==> config.mk <==
export PLATFORM = ihp-sg13g2
export DESIGN_NAME = transpose_stream_ctrl
export DESIGN_NICKNAME = d
export VERILOG_FILES = /design/src/rtl/transpose_stream_ctrl_pkg.sv /design/src/rtl/transpose_stream_ctrl_transpose.sv /design/src/rtl/transpose_stream_ctrl.sv
export SDC_FILE = /design/constraint.sdc
export NUM_CORES = 1
export LEC_CHECK = 0
export BUFFER_PORTS_ARGS = -buffer_cell sg13g2_buf_2
export CORE_MARGIN = 35
export CORE_UTILIZATION = 64
export CTS_CLUSTER_DIAMETER = 120
export DETAILED_ROUTE_END_ITERATION = 10
export PLACE_DENSITY = 0.88
export SLEW_MARGIN = 20
export SYNTH_ARGS = -nofsm -noshare
export SYNTH_HDL_FRONTEND = slang
export SYNTH_SLANG_ARGS = --single-unit
==> constraint.sdc <==
create_clock -name clk -period 2.9 [get_ports clk]
set_clock_uncertainty 0.2 [all_clocks]
set_input_delay 0.145 -clock clk [delete_from_list [all_inputs] [get_ports clk]]
set_output_delay 0.145 -clock clk [all_outputs]
set_load 0.005 [all_outputs]
==> src/rtl/transpose_stream_ctrl_pkg.sv <==
// Shared definitions for the streaming transpose front-end: phase encoding,
// flat element indexing and counter sizing.
package transpose_stream_ctrl_pkg;

  typedef enum logic {
    FILL  = 1'b0,
    DRAIN = 1'b1
  } state_t;

  // Element (r,c) of a matrix with `cols` columns sits at flat index r*cols+c.
  function automatic int unsigned flat_idx(input int unsigned r,
                                           input int unsigned c,
                                           input int unsigned cols);
    return r * cols + c;
  endfunction

  function automatic int unsigned cnt_width(input int unsigned n);
    return ($clog2(n) < 1) ? 1 : $clog2(n);
  endfunction

endpackage

==> src/rtl/transpose_stream_ctrl_transpose.sv <==
// Combinational transpose of a packed ROW_IN x COL_IN matrix into a packed
// COL_IN x ROW_IN matrix; pure wiring, data passed bit-exact.
module Transpose
  import transpose_stream_ctrl_pkg::*;
#(
  parameter int unsigned DATA_WIDTH = 16,
  parameter int unsigned ROW_IN     = 8,
  parameter int unsigned COL_IN     = 4
) (
  input  logic [DATA_WIDTH*ROW_IN*COL_IN-1:0] in,
  output logic [DATA_WIDTH*ROW_IN*COL_IN-1:0] out
);

  always_comb begin
    out = '0;
    for (int unsigned i = 0; i < COL_IN; i++) begin
      for (int unsigned j = 0; j < ROW_IN; j++) begin
        out[flat_idx(i, j, ROW_IN)*DATA_WIDTH +: DATA_WIDTH] =
          in[flat_idx(j, i, COL_IN)*DATA_WIDTH +: DATA_WIDTH];
      end
    end
  end

endmodule

==> src/rtl/transpose_stream_ctrl.sv <==
// Streaming front-end: fills a single matrix buffer one row per beat, then
// drains the transposed matrix one row per beat. Fill and drain never overlap.
module transpose_stream_ctrl
  import transpose_stream_ctrl_pkg::*;
#(
  parameter int unsigned DATA_WIDTH = 16,
  parameter int unsigned ROW_IN     = 8,
  parameter int unsigned COL_IN     = 4
) (
  input  logic                         clk,
  input  logic                         rst_n,
  input  logic                         in_valid,
  output logic                         in_ready,
  input  logic [DATA_WIDTH*COL_IN-1:0] in_row,
  output logic                         out_valid,
  input  logic                         out_ready,
  output logic [DATA_WIDTH*ROW_IN-1:0] out_row,
  output logic                         out_last,
  output logic                         frame_done
);

  localparam int unsigned WR_W         = cnt_width(ROW_IN);
  localparam int unsigned RD_W         = cnt_width(COL_IN);
  localparam int unsigned ROW_BITS_IN  = DATA_WIDTH * COL_IN;
  localparam int unsigned ROW_BITS_OUT = DATA_WIDTH * ROW_IN;
  localparam int unsigned MAT_BITS     = DATA_WIDTH * ROW_IN * COL_IN;

  state_t              r_state;
  state_t              w_next_state;
  logic [WR_W-1:0]     r_wr_cnt;
  logic [RD_W-1:0]     r_rd_cnt;
  logic                r_frame_done;
  logic [MAT_BITS-1:0] r_buf;
  logic [MAT_BITS-1:0] w_tmat;
  logic                w_in_acc;
  logic                w_out_acc;
  logic                w_wr_last;
  logic                w_rd_last;

  assign w_wr_last = (r_wr_cnt == WR_W'(ROW_IN - 1));
  assign w_rd_last = (r_rd_cnt == RD_W'(COL_IN - 1));
  assign w_in_acc  = in_valid && in_ready;
  assign w_out_acc = out_valid && out_ready;

  always_ff @(posedge clk or negedge rst_n) begin
    if (!rst_n) begin
      r_state <= FILL;
    end else begin
      r_state <= w_next_state;
    end
  end

  // Handshake outputs depend on r_state and counters only, never on in_valid/out_ready.
  always_comb begin
    w_next_state = r_state;
    in_ready     = 1'b0;
    out_valid    = 1'b0;
    out_last     = 1'b0;
    unique case (r_state)
      FILL: begin
        in_ready = 1'b1;
        if (in_valid && w_wr_last) begin
          w_next_state = DRAIN;
        end
      end
      DRAIN: begin
        out_valid = 1'b1;
        out_last  = w_rd_last;
        if (out_ready && w_rd_last) begin
          w_next_state = FILL;
        end
      end
      default: w_next_state = FILL;
    endcase
  end

  always_ff @(posedge clk or negedge rst_n) begin
    if (!rst_n) begin
      r_wr_cnt     <= '0;
      r_rd_cnt     <= '0;
      r_frame_done <= 1'b0;
    end else begin
      r_frame_done <= w_out_acc && w_rd_last;
      if (w_in_acc) begin
        r_wr_cnt <= w_wr_last ? '0 : r_wr_cnt + 1'b1;
      end
      if (w_out_acc) begin
        r_rd_cnt <= w_rd_last ? '0 : r_rd_cnt + 1'b1;
      end
    end
  end

  always_ff @(posedge clk or negedge rst_n) begin
    if (!rst_n) begin
      r_buf <= '0;
    end else begin
      for (int unsigned r = 0; r < ROW_IN; r++) begin
        if (w_in_acc && (r_wr_cnt == WR_W'(r))) begin
          r_buf[r*ROW_BITS_IN +: ROW_BITS_IN] <= in_row;
        end
      end
    end
  end

  Transpose #(
    .DATA_WIDTH(DATA_WIDTH),
    .ROW_IN    (ROW_IN),
    .COL_IN    (COL_IN)
  ) u_transpose (
    .in (r_buf),
    .out(w_tmat)
  );

  always_comb begin
    out_row = '0;
    for (int unsigned c = 0; c < COL_IN; c++) begin
      if (r_rd_cnt == RD_W'(c)) begin
        out_row = w_tmat[c*ROW_BITS_OUT +: ROW_BITS_OUT];
      end
    end
  end

  assign frame_done = r_frame_done;

endmodule
==> summary.md, run 1 <==
| Metric | Value |
|---|---|
| Levels on crit path | `5` |
| Leak | `1530 nW` |
| Sequential cell area fraction in the yosys report | `59.7%` |
| Total Power | `31.2 mW` |
| Max-fanout violation count | `1` |
| Num rows | `67` |
| Pwr/cell area | `638 nW/µm²` |
| Core Box Area | `65300 µm²` |
| Outcome | `finished with violations` |
| WL Metal2 | `44600 µm` |
| Slew headroom | `78.3%` |
| Global placer's final weighted congestion | `0.528` |
| Routed Metal4 length | `roughly 1400 µm` |
| Vias/cell | `7.34` |
| Post-route antenna net violation count | `0` |
| Nets | `between 1500 and 2000` |
| Commonest non-fill, non-tap cell in the layout | `dfrbpq_1` |
| Worst path required time | `between 2 and 3 ns` |
| Reg2Reg Setup Slack | `0.94 ns` |
| Syn Area/Cell | `between 30 and 40 µm²` |
| Global route overflow | `0` |
| Worst R2R Path Depth | `5` |
| Setup repair after global routing missed its margin | `no` |
| Post-synthesis cell type count | `23` |
| #FFs+latches synth | `~520` |
| Startpoint types | `flop` |
| Period utilisation layout | `76.7%` |
| Register share of total power | `a little over 50%` |
| Setup TNS | `0 ns` |
| Detailed Route WL | `a little over 80000 µm` |
| GRT Total Usage | `9.62%` |
| DRC violations left | `0` |
| Arrival time worst endpoint | `1.88 ns` |
| Slowest cell delay on critical path | `0.35 ns` |
| Final hold vios | `0` |
| Post-route cell area | `48900 µm²` |
| Largest net degree at the start of global routing | `17` |
| Syn. warnings | `1` |
| Pins over their slew limit | `0` |
| Post-CTS Setup Bufs | `0` |
| Placed cell areas | `43400 µm²` |
| Syn Inst Count | `1343` |
| Hold Crit Class | `flop to flop` |
| Peak supply drop | `6.49 mV` |
| # diodes | `0` |
| Die X | `328 µm` |
| Crit end category | `output pin` |
| Net switching power | `6.73 mW` |
| Worst-Margin Slew | `0.543 ns` |
| Crit path time final | `approximately 2.2 ns` |
| Reg area | `25400 µm²` |
| Vias | `13000` |
| Post-synthesis cell area | `42600 µm²` |
| Area grow syn2layout | `14.9%` |
| Number of CTS-inserted buffers | `82` |
| Area occupied by multi-input gates | `14500 µm²` |
| Int Pwr | `24.5 mW` |
| Ratio of cells with drive above 1 in the final layout | `a little under a fifth` |
| Sw Share | `approximately 22%` |
| Initial Util | `65.2%` |
| Hpwl dp | `56000 µm` |
| Reg2reg end | `r_buf[385]` |
| Via count of the first global-routing pass | `between 10000 and 15000` |
| Ordered cell list for the critical path | `buf_2, buf_1, buf_1, mux4_1, buf_2` |
| FMAX | `450 MHz` |
| Post-CTS Hold Buffers | `67` |
| Commonest cells after routing, fill and taps aside | `519 x dfrbpq_1, 512 x mux2_1, 221 x buf_2` |
| Clk pwr share | `between 20% and 30%` |
| Post-layout util | `74.9%` |
| Critical path class | `flop to output pin` |
| Routed len/inst | `45.6 µm` |
| # port buffers | `199` |
| Antenna violations before repair | `0` |
| Final setup fails | `0` |
| CTS root buf | `buf_8` |
| N_taps | `0` |
| Total iterations of the first detailed-routing run | `6` |
| Critical Path Fanout Max | `7` |
| Htree depth | `4` |
| Worst Path Buf+Inv | `4` |
| Fillers | `2093` |
| Family with the most delay on the worst path | `buffers and inverters` |
| First-pass GRT wire length | `120000 µm` |
| DP Cell Count | `between 1500 and 2000` |
| Routed Metal3 length | `34900 µm` |
| I/O pin cnt | `200` |
| Max-cap violations | `0` |
| Mapped Nets | `1411` |
| Post-CTS Resized | `0` |
| Layout Cells excl Fill | `1776` |
| Failing checks | `fanout limit` |
| Clk slew on worst S/H paths | `0.02 ns` |
| Slowest CP cell | `mux4_1` |
| Critical Path Source | `r_rd_cnt[0]` |
| CTS Sinks | `519` |
| Die height | `328 µm` |
| DRT iter0 DRCs | `between 600 and 700` |
| CTS tree | `done` |
| Clock Latency Late Sink | `0.41 ns` |
| Reg2reg start | `r_wr_cnt[2]` |
| Comb power frac | `approximately a quarter` |
| Clock tree buffer depth | `3` |
| Area of the die | `around 110000 µm²` |
| Critical Path End | `out_row[114]` |
## worst min path at each step
stage               startpoint         end  slack, ns  cells past startpoint
global route         out_ready  frame_done        0.1                      3
global placement     r_buf[81]   r_buf[81]       0.11                      1
floorplan                rst_n  frame_done       0.04                      0
CTS                 r_buf[200]  r_buf[200]       0.12                      1
finish              r_buf[174]  r_buf[174]       0.11                      1
detailed placement  r_buf[275]  r_buf[275]       0.11                      1
## state kept, by name (all words and copies together) (netlist names)
signal      cells
r_wr_cnt        3
r_rd_cnt        2
r_buf         512
frame_done      1
r_state         1
## synthesized netlist by cell type, drive strengths merged
| cell | n | area [µm²] |
|---|---|---|
| nor4 | 2 | 43.5 |
| xnor2 | 4 | 58.1 |
| mux4 | 128 | 4880 |
| and3 | 1 | 12.7 |
| a21o | 1 | 12.7 |
| and4 | 1 | 14.5 |
| inv | 1 | 5.44 |
| o21ai | 1 | 9.07 |
| buf | 156 | 2650 |
| nand3 | 4 | 36.3 |
| nand3b | 1 | 12.7 |
| nand2 | 3 | 25.4 |
| nor3 | 4 | 65.3 |
| mux2 | 512 | 9290 |
| dfrbpq | 519 | 25400 |
| nand2b | 3 | 32.7 |
| nor2 | 2 | 21.8 |
## worst reg2reg max path: cells and delay by family (launching register included)
kind	cells	stage delay, ns
buffers and inverters	2	0.49
DFF	1	0.28
muxes	1	0.22
and+or+nand+nor	2	0.66
## per-layer routing
| layer | part of all wire [%] | track usage [%] |
|---|---|---|
| Metal5 | 0.0086 | 0 |
| Metal3 | 43 | 14.9 |
| Metal2 | 55 | 24.4 |
| Metal4 | 1.8 | 0.0624 |
## power groups by stage
stage / clock network (mW) / registers, mW / logic, mW
finish: 7.05 / 15.9 / 8.32
global route: 7.31 / 16.1 / 8.95
CTS: 7.05 / 15.8 / 8.44
detailed placement: 0 / 15.8 / 8.24
global placement: 0 / 15.7 / 8.08
floorplan: 0 / 15.3 / 5.86
## layout make-up
cell class | count | share of cell area, %
flip-flops and latches | 519 | 52.0
multi-input cells | 667 | 29.7
repair buffers | 491 | 9.39
clock buffers | 97 | 8.95
clock inverters | 1 | 0.0111
inverters | 1 | 0.0111
## stage by stage
| step | hold WS, ns | setup WS (ns) |
|---|---|---|
| 2_1_floorplan | 0.0420 | 1.70 |
| 3_3_place_gp | 0.108 | 1.04 |
| 3_5_place_dp | 0.109 | 0.951 |
| 4_1_cts | 0.116 | 0.615 |
| 5_1_grt | 0.0989 | 0.534 |
| 6_report | 0.114 | 0.676 |
## cell families after synthesis
group	count (synthesis)	synth area share [%]
multiplexers	640	33.3
flip-flops	519	59.7
buffers and inverters	157	6.24
AND/OR/NAND/NOR	21	0.622
XOR/XNOR	4	0.136
AO/OA/AOI/OAI	2	0.0511
(Power assumes the default switching activity.)
==> run 2: changes to the inputs <==
- CORE_UTILIZATION: 64 -> 59
- PLACE_DENSITY: 0.88 -> 0.82
- clock period: 2.9 -> 2.25 ns (I/O delays scaled with it)
==> run 2 against run 1 <==
The flow still finishes with violations (fanout limit). Critical path type unchanged. Non-clock buffer count is 9 higher. Combinational power is 29% higher. Worst hold slack hardly changed. Design area is 0.43% higher. Critical endpoint is now out_row[46]. Die area is 6.6% higher.
==> summary.md, run 2 (synthesized netlist as in run 1, its figures left out) <==
| Metric | Value |
|---|---|
| Outcome | `finished with violations (unchanged)` |
| Failing checks | `fanout limit (unchanged)` |
| Pins over their slew limit | `0 (unchanged)` |
| Total iterations of the first detailed-routing run | `4 (was 6)` |
| Via count of the first global-routing pass | `14600 (about the same)` |
| Metal3 usage | `14.3% (was 14.9%)` |
| Area grow syn2layout | `15.3% (was 14.9%)` |
| Antenna violations before repair | `0 (unchanged)` |
| CTS root buf | `buf_8 (unchanged)` |
| FMAX | `486 MHz` |
| Max FFs per register | `512 (unchanged)` |
| Leak | `1860 nW (was 1530 nW)` |
| Global route overflow | `0 (unchanged)` |
| Max-cap violations | `0 (unchanged)` |
| Ratio of cells with drive above 1 in the final layout | `19.7% (was 18.6%)` |
| Routed len/inst | `44.1 µm (was 45.6 µm)` |
| DRC violations left | `0 (unchanged)` |
| Initial Util | `60.0% (was 65.2%)` |
| Global placer's final weighted congestion | `0.531 (was 0.528)` |
| CTS Sinks | `519 (unchanged)` |
| N_taps | `0 (unchanged)` |
| DP Cell Count | `1620 (was 1611)` |
| Hold Crit Class | `input pin to flop (was flop to flop)` |
| GR peak layer | `Metal2 (unchanged)` |
| Worst-Margin Slew | `0.478 ns (was 0.543 ns)` |
| Largest register by flop count | `r_buf (unchanged)` |
| Post-route cell area | `49100 µm² (was 48900 µm²)` |
| Detailed Route WL | `78700 µm (was 81000 µm)` |
| Setup TNS | `0 ns (unchanged)` |
| Placed cell areas | `43700 µm² (was 43400 µm²)` |
| Layout Cells excl Fill | `1785 (was 1776)` |
| Critical Path Fanout Max | `8 (was 7)` |
| Area of the die | `115000 µm² (was 108000 µm²)` |
| Max-fanout violation count | `1 (unchanged)` |
| Clock Latency Late Sink | `0.40 ns (was 0.41 ns)` |
| Worst path required time | `1.94 ns (was 2.56 ns)` |
| Final hold vios | `0 (unchanged)` |
| Grt Metal2 use | `21.1% (was 24.4%)` |
| Final setup fails | `0 (unchanged)` |
| Post-CTS Resized | `0 (unchanged)` |
| I/O pin cnt | `200 (unchanged)` |
| Hpwl dp | `55500 µm (was 56000 µm)` |
| Core Box Area | `71000 µm² (was 65300 µm²)` |
| Number of CTS-inserted buffers | `82 (unchanged)` |
| CTS tree | `done (unchanged)` |
| Clock tree buffer depth | `3 (unchanged)` |
| Period utilisation layout | `slightly above 90%` |
| # diodes | `0 (unchanged)` |
| # port buffers | `199 (unchanged)` |
| Slew headroom | `80.9% (was 78.3%)` |
| Num rows | `70 (was 67)` |
| Commonest cells after routing, fill and taps aside | `519 x dfrbpq_1, 512 x mux2_1, 231 x buf_2 (was 519 x dfrbpq_1, 512 x mux2_1, 221 x buf_2)` |
| Largest net degree at the start of global routing | `17 (unchanged)` |
| Post-route antenna net violation count | `0 (unchanged)` |
| First-pass GRT wire length | `118000 µm (was 120000 µm)` |
| GR Metal4 Demand/Resource | `0% (was 0.0624%)` |
| Post-CTS Setup Bufs | `0 (unchanged)` |
| Crit path time final | `2.06 ns` |
| Vias/cell | `7.19 (was 7.34)` |
| Nets | `1839 (was 1830)` |
| Commonest non-fill, non-tap cell in the layout | `dfrbpq_1 (unchanged)` |
| Critical path class | `flop to output pin (unchanged)` |
| Vias | `12800 (was 13000)` |
| Crit end category | `output pin (unchanged)` |
| Clk slew on worst S/H paths | `0.02 ns (about the same)` |
| DRT iter0 DRCs | `553 (was 671)` |
| Peak supply drop | `14.9 mV (was 6.49 mV)` |
| Startpoint types | `flop (unchanged)` |
| Htree depth | `4 (unchanged)` |
| Pwr/cell area | `817 nW/µm² (was 638 nW/µm²)` |
| GRT Total Usage | `8.71% (was 9.62%)` |
| Setup repair after global routing missed its margin | `no (unchanged)` |
| Die height | `339 µm (was 328 µm)` |
| Arrival time worst endpoint | `1.74 ns (was 1.88 ns)` |
| Top flop regs | `r_buf (512), r_wr_cnt (3), r_rd_cnt (2) (unchanged)` |
| Die X | `339 µm (was 328 µm)` |
-- run 2: per-layer routing --
metal	part of all wire, %	wire length, µm
Metal4	0.83	650
Metal2	54	42300
Metal5	0	0
Metal3	45	35800
-- run 2: per-stage QoR --
stage,util [%],hold WS [ns],setup WS (ns),power (mW)
2_1_floorplan,-,0.00951,1.05,27.3
3_3_place_gp,61.5,0.108,0.538,30.7
3_5_place_dp,61.5,0.109,0.495,31.1
4_1_cts,69.2,0.0765,0.108,40.4
5_1_grt,69.2,0.0547,0.0220,41.6
6_report,69.2,0.114,0.193,40.1
-- run 2: power breakdown --
group	switching [mW]	internal (mW)	total, mW
registers	1.66	18.7	20.4
logic	3.97	6.71	10.7
clock network	2.86	6.22	9.09
-- run 2: critical path, stage by stage (launching register included) --
cell and delay [ns]:
dfrbpq_1 0.36, buf_8 0.18, buf_1 0.25, buf_1 0.24, mux4_1 0.20, buf_2 0.10
-- run 2: layout make-up --
class / count / area (µm²)
clock inverters: 1 / 5.44
inverters: 1 / 5.44
multi-input cells: 667 / 14500
repair buffers: 500 / 4800
fillers: 2596 / 21900
flip-flops and latches: 519 / 25400
clock buffers: 97 / 4380
-- run 2: final timing paths --
check                            startpoint           to  slack (ns)  cells past startpoint
worst max-delay path            r_rd_cnt[1]  out_row[46]        0.19                      5
worst min-delay path              out_ready   frame_done        0.11                      3
worst max register to register      r_state   r_buf[205]        0.49                      5
worst min register to register   r_buf[193]   r_buf[193]        0.11                      1
max in group asynchronous             rst_n   r_buf[113]        0.86                      6
min in group asynchronous             rst_n   r_buf[150]        0.19                      2
-- run 2: timing repair --
action,CTS,global route
endpoints found under the setup margin,0,0
hold buffers,67,0
hold endpoints to repair,530,0
==> run 3: changes to the inputs <==
- CELL_PAD_IN_SITES_DETAIL_PLACEMENT: unset -> 0
- CELL_PAD_IN_SITES_GLOBAL_PLACEMENT: unset -> 2
- CORE_UTILIZATION: 59 -> 47
- PLACE_DENSITY: 0.82 -> unset
- PLACE_DENSITY_LB_ADDON: unset -> 0.1
==> run 3 against run 2 <==
The run still ends with fanout limit unresolved. Setup slack better by 0.15 ns. Clock power rose by 0.8%. Largest cell class unchanged. Utilization is 14 points lower. Global-route usage fell by 1.3 points. Largest power group unchanged. Sequential cell count stayed put. Total power decreased by 0.50%. Non-clock buffer count is 3 higher.
==> summary.md, run 3 (synthesized netlist as in run 1, its figures left out) <==
| Metric | Value |
|---|---|
| Outcome | `finished with violations (unchanged)` |
| Failing checks | `fanout limit (unchanged)` |
| Arrival time worst endpoint | `1.59 ns (was 1.74 ns)` |
| Vias | `12300 (was 12800)` |
| Num rows | `78 (was 70)` |
| Slowest cell delay on critical path | `0.36 ns (about the same)` |
| I/O pin cnt | `200 (unchanged)` |
| Top flop regs | `r_buf (512), r_wr_cnt (3), r_rd_cnt (2) (unchanged)` |
| # port buffers | `199 (unchanged)` |
| Setup TNS | `0 ns (unchanged)` |
| Post-route cell area | `49200 µm² (was 49100 µm²)` |
| Max-fanout violation count | `1 (unchanged)` |
| Sw Share | `20.7% (was 21.2%)` |
| Placed cell areas | `43700 µm² (about the same)` |
| Post-CTS Resized | `0 (unchanged)` |
| Routed len/inst | `44.5 µm (was 44.1 µm)` |
| Htree depth | `4 (unchanged)` |
| Register share of total power | `50.7% (was 50.8%)` |
| Clk pwr share | `22.9% (was 22.6%)` |
| Routed Metal3 length | `39600 µm (was 35800 µm)` |
| Final setup fails | `0 (unchanged)` |
| Initial Util | `48.0% (was 60.0%)` |
| Commonest non-fill, non-tap cell in the layout | `dfrbpq_1 (unchanged)` |
| Clk slew on worst S/H paths | `0.02 ns (about the same)` |
| Ordered cell list for the critical path | `buf_4, buf_1, mux4_1, buf_2 (was buf_8, buf_1, buf_1, mux4_1, buf_2)` |
| Global route overflow | `0 (unchanged)` |
| Worst slack, placed | `0.475 ns (was 0.495 ns)` |
| Hpwl dp | `58300 µm (was 55500 µm)` |
| Pins over their slew limit | `0 (unchanged)` |
| Period utilisation layout | `84.7% (was 91.4%)` |
| Slew headroom | `83.1% (was 80.9%)` |
| Core Box Area | `88700 µm² (was 71000 µm²)` |
| Clock Latency Late Sink | `0.32 ns (was 0.40 ns)` |
| Pwr/cell area | `812 nW/µm² (was 817 nW/µm²)` |
| Via count of the first global-routing pass | `14700 (was 14600)` |
| Global placer's final weighted congestion | `0.514 (was 0.531)` |
| Ratio of cells with drive above 1 in the final layout | `20.4% (was 19.7%)` |
| DP Cell Count | `1624 (was 1620)` |
| N_taps | `0 (unchanged)` |
| Worst hold slack | `0.0445 ns (was 0.114 ns)` |
| Post-route antenna net violation count | `0 (unchanged)` |
| Leak | `2920 nW (was 1860 nW)` |
| Family with the most delay on the worst path | `buffers and inverters (unchanged)` |
| Slowest CP cell | `buf_1 (was dfrbpq_1)` |
| Post-layout util | `55.5% (was 69.2%)` |
| Hold Crit Class | `input pin to asynchronous set/reset pin (was input pin to flop)` |
| Peak supply drop | `9.84 mV (was 14.9 mV)` |
| Routed Metal4 length | `152 µm (was 650 µm)` |
| Worst path required time | `1.94 ns (about the same)` |
| Fillers | `4231 (was 2596)` |
| Area grow syn2layout | `15.5% (was 15.3%)` |
| Max-cap violations | `0 (unchanged)` |
| CTS tree | `done (unchanged)` |
| Worst-Margin Slew | `0.423 ns (was 0.478 ns)` |
| Critical Path Source | `r_rd_cnt[0] (was r_rd_cnt[1])` |
| Largest register by flop count | `r_buf (unchanged)` |
| Critical Path Fanout Max | `8 (unchanged)` |
| DRT iter0 DRCs | `395 (was 553)` |
| Startpoint types | `flop (unchanged)` |
| Clock tree buffer depth | `3 (unchanged)` |
| Vias/cell | `6.90 (was 7.19)` |
| PnR worst setup slack | `0.345 ns (was 0.193 ns)` |
| Number of CTS-inserted buffers | `82 (unchanged)` |
| DRC violations left | `0 (unchanged)` |
| Total Power | `39.9 mW (was 40.1 mW)` |
| Die X | `371 µm (was 339 µm)` |
| Largest net degree at the start of global routing | `17 (unchanged)` |
| Max FFs per register | `512 (unchanged)` |
| Crit path time final | `1.91 ns (was 2.06 ns)` |
| Reg2reg start | `r_wr_cnt[0] (was r_state)` |
| Total iterations of the first detailed-routing run | `4 (unchanged)` |
| Int Pwr | `31.7 mW (was 31.6 mW)` |
| GRT Total Usage | `7.43% (was 8.71%)` |
| Layout Cells excl Fill | `1788 (was 1785)` |
| Antenna violations before repair | `0 (unchanged)` |
| Critical path class | `flop to output pin (unchanged)` |
| Worst Path Buf+Inv | `3 (was 4)` |
| CTS root buf | `buf_16 (was buf_8)` |
| # diodes | `0 (unchanged)` |
| CTS Sinks | `519 (unchanged)` |
| Net switching power | `8.27 mW (was 8.50 mW)` |
| Nets | `1842 (was 1839)` |
| Crit end category | `output pin (unchanged)` |
| Area of the die | `138000 µm² (was 115000 µm²)` |
| Die height | `371 µm (was 339 µm)` |
| Detailed Route WL | `79600 µm (was 78700 µm)` |
| First-pass GRT wire length | `118000 µm (about the same)` |
| WL Metal2 | `39800 µm (was 42300 µm)` |
| Comb power frac | `26.4% (was 26.6%)` |
| Setup repair after global routing missed its margin | `no (unchanged)` |
| FMAX | `525 MHz (was 486 MHz)` |
| Commonest cells after routing, fill and taps aside | `519 x dfrbpq_1, 512 x mux2_1, 241 x buf_2 (was 519 x dfrbpq_1, 512 x mux2_1, 231 x buf_2)` |
| Final hold vios | `0 (unchanged)` |
-- run 3: worst register-to-register path, stage by stage, from the launching register on --
cell and delay [ns]:
dfrbpq_1 0.29, nand2b_2 0.16, nor3_2 0.38, buf_4 0.27, buf_4 0.16, mux2_1 0.17
-- run 3: metal layers --
metal   vias to the layer above  share of wire [%]  track usage [%]
Metal5                        -              0.014                0
Metal4                        3               0.19                0
Metal3                       19                 50             13.4
Metal2                     5928                 50             16.6
Metal1                     6379                  -                -
-- run 3: final timing paths --
kind / end / slack, ns / cells after the start
setup reg to reg: r_buf[216] / 0.49 / 5
max in group asynchronous: r_buf[392] / 1.22 / 5
setup / recovery: out_row[14] / 0.34 / 4
min in group clk: r_buf[111] / 0.11 / 1
hold / removal: r_buf[368] / 0.04 / 3
hold reg to reg: r_buf[111] / 0.11 / 1
-- run 3: what timing repair did --
item                                   in CTS  in global routing
hold buffers                               66                  0
endpoints found under the hold margin     519                  0
setup buffers                               0                  0
-- run 3: power by group through the flow --
stage	clock [mW]	combinational (mW)	sequential [mW]
after global routing	9.55	11.6	20.6
after detailed placement	0	10.8	20.3
final	9.16	10.5	20.2
after CTS	9.23	10.9	20.3
after floorplan	0	7.55	19.7
after global placement	0	10.7	20.3
-- run 3: layout make-up --
| class | instances | area, µm² | share of cell area (%) |
|---|---|---|---|
| Sequential cell | 519 | 25400 | 51.7 |
| Inverter | 1 | 5.44 | 0.0111 |
| Clock buffer | 97 | 4400 | 8.94 |
| Timing Repair Buffer | 503 | 4860 | 9.87 |
| Clock inverter | 1 | 5.44 | 0.0111 |
| Multi-Input combinational cell | 667 | 14500 | 29.5 |
